<file path="src/rtl/cnn_window_generator.sv">
// Streaming KX x KY sliding-window generator: KY-1 line buffers plus a window register per channel.
// Optional macro CNN_WIN_DEBUG_CNT_EN enables the per-frame window counter on win_cnt.
module cnn_window_generator #(
    parameter int CI     = 3,
    parameter int KX     = 5,
    parameter int KY     = 5,
    parameter int IX     = 28,
    parameter int IY     = 28,
    parameter int I_F_BW = 8
) (
    input  logic                         clk,
    input  logic                         rst,
    input  logic                         soft_rst,
    input  logic                         in_valid,
    input  logic [CI*I_F_BW-1:0]         in_pixel,
    output logic                         data_valid,
    output logic [CI*KX*KY*I_F_BW-1:0]   feature_map,
    output logic                         frame_done,
    output logic [15:0]                  win_cnt
);

    localparam int PW = CI * I_F_BW;
    localparam int FW = CI * KX * KY * I_F_BW;
    localparam int CW = (IX > 1) ? $clog2(IX) : 1;
    localparam int RW = (IY > 1) ? $clog2(IY) : 1;

    typedef enum logic [1:0] {IDLE, FILL, RUN} state_t;

    state_t                         state, state_nxt;
    logic [CW-1:0]                  col, col_nxt;
    logic [RW-1:0]                  row, row_nxt;
    logic                           accept, last_px, emit;

    logic [IX-1:0][PW-1:0]          lb [KY-1];
    logic [KY-1:0][PW-1:0]          col_new;
    logic [KY-1:0][KX-1:0][PW-1:0]  win, win_nxt;
    logic [FW-1:0]                  fm_nxt;

    // A pixel arriving together with soft_rst is dropped.
    assign accept  = in_valid && !soft_rst;
    assign last_px = (row == RW'(IY-1)) && (col == CW'(IX-1));
    assign emit    = accept && (row >= RW'(KY-1)) && (col >= CW'(KX-1));

    always_comb begin
        state_nxt = state;
        col_nxt   = col;
        row_nxt   = row;
        if (soft_rst) begin
            state_nxt = IDLE;
            col_nxt   = '0;
            row_nxt   = '0;
        end else if (in_valid) begin
            if (last_px) begin
                col_nxt = '0;
                row_nxt = '0;
            end else if (col == CW'(IX-1)) begin
                col_nxt = '0;
                row_nxt = row + 1'b1;
            end else begin
                col_nxt = col + 1'b1;
            end
            case (state)
                IDLE:    state_nxt = FILL;
                FILL:    if (row == RW'(KY-1) && col == '0) state_nxt = RUN;
                RUN:     if (last_px) state_nxt = IDLE;
                default: state_nxt = IDLE;
            endcase
        end
    end

    // Line buffer j delays by (j+1)*IX accepted pixels; lb[KY-2] feeds the top tap row.
    always_ff @(posedge clk) begin
        if (accept) begin
            lb[0] <= {lb[0][IX-2:0], in_pixel};
            for (int j = 1; j < KY-1; j++)
                lb[j] <= {lb[j][IX-2:0], lb[j-1][IX-1]};
        end
    end

    always_comb begin
        col_new        = '0;
        col_new[KY-1]  = in_pixel;
        for (int j = 0; j < KY-1; j++)
            col_new[KY-2-j] = lb[j][IX-1];
        win_nxt = '0;
        for (int ky = 0; ky < KY; ky++) begin
            for (int kx = 0; kx < KX-1; kx++)
                win_nxt[ky][kx] = win[ky][kx+1];
            win_nxt[ky][KX-1] = col_new[ky];
        end
    end

    genvar gc, gy, gx;
    generate
        for (gc = 0; gc < CI; gc++) begin : g_ch
            for (gy = 0; gy < KY; gy++) begin : g_ky
                for (gx = 0; gx < KX; gx++) begin : g_kx
                    assign fm_nxt[(gc*KX*KY + gy*KX + gx)*I_F_BW +: I_F_BW] =
                        win_nxt[gy][gx][gc*I_F_BW +: I_F_BW];
                end
            end
        end
    endgenerate

    always_ff @(posedge clk or posedge rst) begin
        if (rst) begin
            state       <= IDLE;
            col         <= '0;
            row         <= '0;
            win         <= '0;
            data_valid  <= 1'b0;
            frame_done  <= 1'b0;
            feature_map <= '0;
        end else begin
            state <= state_nxt;
            col   <= col_nxt;
            row   <= row_nxt;
            if (soft_rst) begin
                data_valid <= 1'b0;
                frame_done <= 1'b0;
            end else begin
                data_valid <= emit;
                frame_done <= emit && last_px;
            end
            if (accept) win <= win_nxt;
            if (emit) feature_map <= fm_nxt;
        end
    end

`ifdef CNN_WIN_DEBUG_CNT_EN
    logic [15:0] cnt;
    // The first pixel of a frame restarts the count, so it reads the total through the frame_done cycle.
    always_ff @(posedge clk or posedge rst) begin
        if (rst)
            cnt <= '0;
        else if (soft_rst)
            cnt <= '0;
        else if (accept)
            cnt <= ((row == '0 && col == '0) ? 16'd0 : cnt) + 16'(emit);
    end
    assign win_cnt = cnt;
`else
    assign win_cnt = '0;
`endif

endmodule

</file>
<file path="config.mk">
export PLATFORM = ihp-sg13g2
export DESIGN_NAME = cnn_window_generator
export DESIGN_NICKNAME = d
export VERILOG_FILES = /design/src/rtl/cnn_window_generator.sv
export SDC_FILE = /design/constraint.sdc
export NUM_CORES = 2
export LEC_CHECK = 0
export ABC_AREA = 1
export BUFFER_PORTS_ARGS = -buffer_cell sg13g2_buf_2
export CAP_MARGIN = 10
export CORE_MARGIN = 30
export CORE_UTILIZATION = 60
export DETAILED_ROUTE_END_ITERATION = 8
export PLACE_DENSITY_LB_ADDON = 0.2
export SLEW_MARGIN = 10
export SYNTH_ARGS = -nofsm -noshare
export SYNTH_HDL_FRONTEND = slang
export SYNTH_SLANG_ARGS = --single-unit
</file>
<file path="constraint.sdc">
create_clock -name clk -period 34.4 [get_ports clk]
set_input_delay 1.72 -clock clk [delete_from_list [all_inputs] [get_ports clk]]
set_output_delay 1.72 -clock clk [all_outputs]
set_load 0.02 [all_outputs]
</file>
After elaboration in Yosys (flattened, before gate mapping) --
Memories as Yosys holds them, arrays and structs flattened. Cells that the tools add are included.
Cells by class: $add $sub $neg 2, multipliers 0, div/mod/pow operators 0, order comparisons 2, equality and inequality tests 2, shift operators 0, muxes and demuxes 12, bitwise logic cells 0, reduce and logical (&&, ||, !) cells 9
Operators with widths (count):
- $mux 5 | 8
- $add 5x1->5 const B | 2
- $eq 5x5->1 const B | 2
- $ge 5x3->1 const B | 2
- $logic_and 1x1->1 | 5
- $mux 1 | 4
- $reduce_bool 3->1 | 1
- $reduce_and 2->1 | 1
- $reduce_bool 2->1 | 1
- $logic_not 1->1 | 1
Word-level totals: flip-flop bits (word level) 1092, bits in latches 0, memory bits (writable) 2688, memory bits (read-only) 0, input bits 28, output and inout bits 618, logic and storage cells 53, memories kept 1
Memories:
- lb | depth 4, bits a word 672, rd ports 4, clocked after Yosys merged registers in 0, write ports 4, RTL line 34 | logic [IX-1:0][PW-1:0] lb [KY-1];

Longest topological paths before layout --
word-level depth 6, gate-level depth with buffers 12, depth with buffers taken out 8

Least setup slack after synthesis --
OpenSTA, ideal clock, no wires.
kind input -> register, from input in_valid, to register feature_map[112], library setup time 0.119 ns, arrival time 2.478 ns, required time 34.281 ns, setup slack 31.803 ns, cell stages on the path 11, buffers on the path 5, cells stage by stage inv_2 nor2_2 buf_8 inv_4 nor2_2 nand2_2 buf_8 buf_16 buf_16 buf_16 mux2_1
Between the ends: longest elaborated chain between the ends 3
RTL lines:
- start, declared | RTL line 14 | input logic in_valid,
- $logic_and 1x1->1 | RTL line 40 | assign accept = in_valid && !soft_rst;
- $logic_and 1x1->1 (2 in a row) | RTL line 42 | assign emit = accept && (row >= RW'(KY-1)) && (col >= CW'(KX-1));
- end signal, assigned | RTL line 126 | if (emit) feature_map <= fm_nxt;
- end, declared | RTL line 17 | output logic [CI*KX*KY*I_F_BW-1:0] feature_map,
No other way between the ends. A chain may end at the register's enable or synchronous reset.

==> run metrics <==
H-Tree Level Count 7; Max Clock Skew 0.0151 ns; vias in the first global route 86,853; CTS max path bufs 4; sequential share of the synthesized area 69.7%; Leak 10,200 nW; layout filler cell count 16,752; share of layout cells above drive strength 1 9.12%; Metal3 WL post-DR 203 mm; Post-Layout Inst Area 317,000 sq um; final hold vios 0; total global routing overflow 0; status finished, violations left; total track usage 10.0%; CTS tree built; total negative slack 0 ns; drt pass-1 iters 5; top-count cell post-synth dfrbpq_1; Inserted Diodes 0; cts hold-fix bufs 0; clock power share 33.5%; Synth top area share 69.7%; HPWL after DPL 324 mm; Max Clock Freq 211 MHz; antenna violations before repair 0; sw frac 15.1%; synth top area cells dfrbpq_1, mux2_1, o21ai_1; WHS 0.281 ns; # rows 175; synth cell count leaders dfrbpq_1, mux2_1, o21ai_1; Crit path arrival time 5.11 ns; Initial Util 60.4%; RD Place Congestion 0.585; wl on Metal2 213 mm; Comb power frac 5.5%; post_cts resized 0; slew margin rel. 77.1%; Worst Tran Pin Value 0.573 ns; first-pass GRT wire length 640 mm; Power Density 38.5 nW/um^2; count of different cell masters after synthesis 26; total setup buffers inserted after CTS 0; CP startpoint kind input pin; Metal4 WL 5.82 mm; fin nets 14,204; critical path endpoint category flop; Final period util 13.8%; # DRC 0; Synth Instances 9,840; Num CTS Buffers 618; violated checks max-fanout violations; Synth Warn # 1; Slew Limit Fails 0; MaxCap Viol Count 0; multi-input logic area 66,100 sq um; R2R cell count 13; Hold Path Stages 2; Num Clock Sinks 3,780; area grow syn2layout 19.2%; PnR Total Power 12.2 mW; average wire per standard cell 29.8 um; Post-synth top flop dfrbpq_1; CP Max Fanout 8; initial DRC count 3,050; pin count of the biggest net entering global routing 17; Setup CP Type input pin to flop; placed cell area 287,000 sq um; unrepaired setup endpoints after global routing no; clk slew on worst S/H paths 0.02 ns; Via-to-Cell Ratio 5.59; sequential power share 60.9%; sw power 1.85 mW; Die ar. 526,000 sq um; cell taking the most area after synthesis dfrbpq_1; HP Class flop to flop; Mapped Area 266,000 sq um; end-of-flow core utilization 72.0%; Die X 725 um; Worst EP required 34.76 ns; die height 725 um; vias 79,466; Worst-Skew Late Latency 0.49 ns; I/O Pins 646; Core Area 440,000 sq um; Avg Cell Area, Syn 27.0 sq um; port buffer count 629; Seq. cell area 185,000 sq um; max-fanout violation count 1; #FFs+latches synth 3,780; tap cells 0; VDD IR max 0.00246 V; Final ANT Viol Nets 0; # setup viols final 0; WL final 423 mm; cell internal pwr 10.4 mW; clock tree root driver cell buf_16; fin crit period 4.74 ns
[layer usage]
layer / global-route usage, % / vias to the layer above / share of wire, %
Metal1: - / 42541 / -
Metal4: 0.113 / 56 / 1.4
Metal2: 22.5 / 35988 / 50
Metal5: 0.113 / - / 0.40
Metal3: 17.7 / 881 / 48
[cell families (layout without fill, tap and decap cells)]
family / Yosys count / after routing / share of synthesized area [%]
simple gates: 1105 / 1105 / 3.04
buf+inv: 1175 / 2848 / 5.40
mux: 2612 / 2612 / 17.8
flops: 3780 / 3780 / 69.7
xor+xnor: 3 / 3 / 0.0164
compound gates: 1163 / 1163 / 3.97
other cells: 2 / 2704 / 0.00547
[sequential cells by signal (all words and copies together) (netlist names)]
signal and flops:
col 5, data_valid 1, feature_map 600, fm_nxt 480
frame_done 1, lb 2688, row 5
[cell usage in the layout (no fill, tap or decap)]
| cell type | n |
|---|---|
| dfrbpq_1 | 3780 |
| tiehi | 2688 |
| mux2_1 | 2612 |
| o21ai_1 | 1056 |
| nand2_1 | 974 |
| buf_1 | 971 |
| buf_16 | 657 |
| buf_2 | 629 |
| inv_1 | 587 |
| nor2_1 | 112 |
| a21oi_1 | 107 |
| tielo | 16 |
| nor2b_1 | 4 |
| nor2_2 | 3 |
| nor3_1 | 3 |
| nand3_1 | 3 |
| xnor2_1 | 3 |
| inv_2 | 2 |
| nand2_2 | 2 |
| inv_4 | 1 |
| nand3b_1 | 1 |
| nor2b_2 | 1 |
| nand2b_1 | 1 |
| nor3_2 | 1 |
| buf_8 | 1 |
[critical path, cell delays in order]
cell and delay, ns:
buf_2 0.07, inv_2 0.04, nor2_2 0.14, buf_1 0.23
buf_1 0.24, buf_1 0.23, buf_1 0.21, buf_1 0.20
buf_1 0.20, buf_1 0.22, buf_1 0.21, buf_1 0.23
buf_1 0.22, buf_1 0.24, buf_1 0.24, buf_1 0.25
mux2_1 0.21
[path summary, 6_finish.rpt]
path	from	to	slack, ns
max	in_valid	lb[2][131]$_DFFE_PP_	29.66
min	fm_nxt[99]$_DFFE_PP0P_	fm_nxt[91]$_DFFE_PP0P_	0.28
max reg2reg	row[2]$_DFFE_PP0P_	feature_map[118]$_DFFE_PP0P_	31.66
min reg2reg	fm_nxt[99]$_DFFE_PP0P_	fm_nxt[91]$_DFFE_PP0P_	0.28
max in group asynchronous	rst	feature_map[118]$_DFFE_PP0P_	29.86
min in group asynchronous	rst	feature_map[370]$_DFFE_PP0P_	1.48
[power groups by stage]
stage | Sequential, mW | Clock [mW] | Combinational, mW
4_1_cts | 7.45 | 4.11 | 0.677
3_5_place_dp | 7.50 | 0 | 0.660
2_1_floorplan | 7.45 | 0 | 0.602
3_3_place_gp | 7.46 | 0 | 0.637
5_1_grt | 7.51 | 4.26 | 0.747
6_report | 7.44 | 4.09 | 0.676
[stage by stage]
step / setup slack, ns / cells
floorplan: 14.20 / 12542
CTS: 29.75 / 14215
global route: 29.48 / 14215
detailed placement: 29.12 / 13556
finish: 29.66 / 14215
global placement: 29.25 / 13556
[area by class of cell]
type / instances / share of cell area [%]
Tie cell: 2704 / 6.20
Clock inverter: 1 / 0.00172
Multi-Input combinational cell: 4883 / 20.9
Inverter: 589 / 1.02
Clock buffer: 658 / 9.42
Timing Repair Buffer: 1600 / 4.03
Sequential cell: 3780 / 58.5
(Power assumes the default switching activity.)
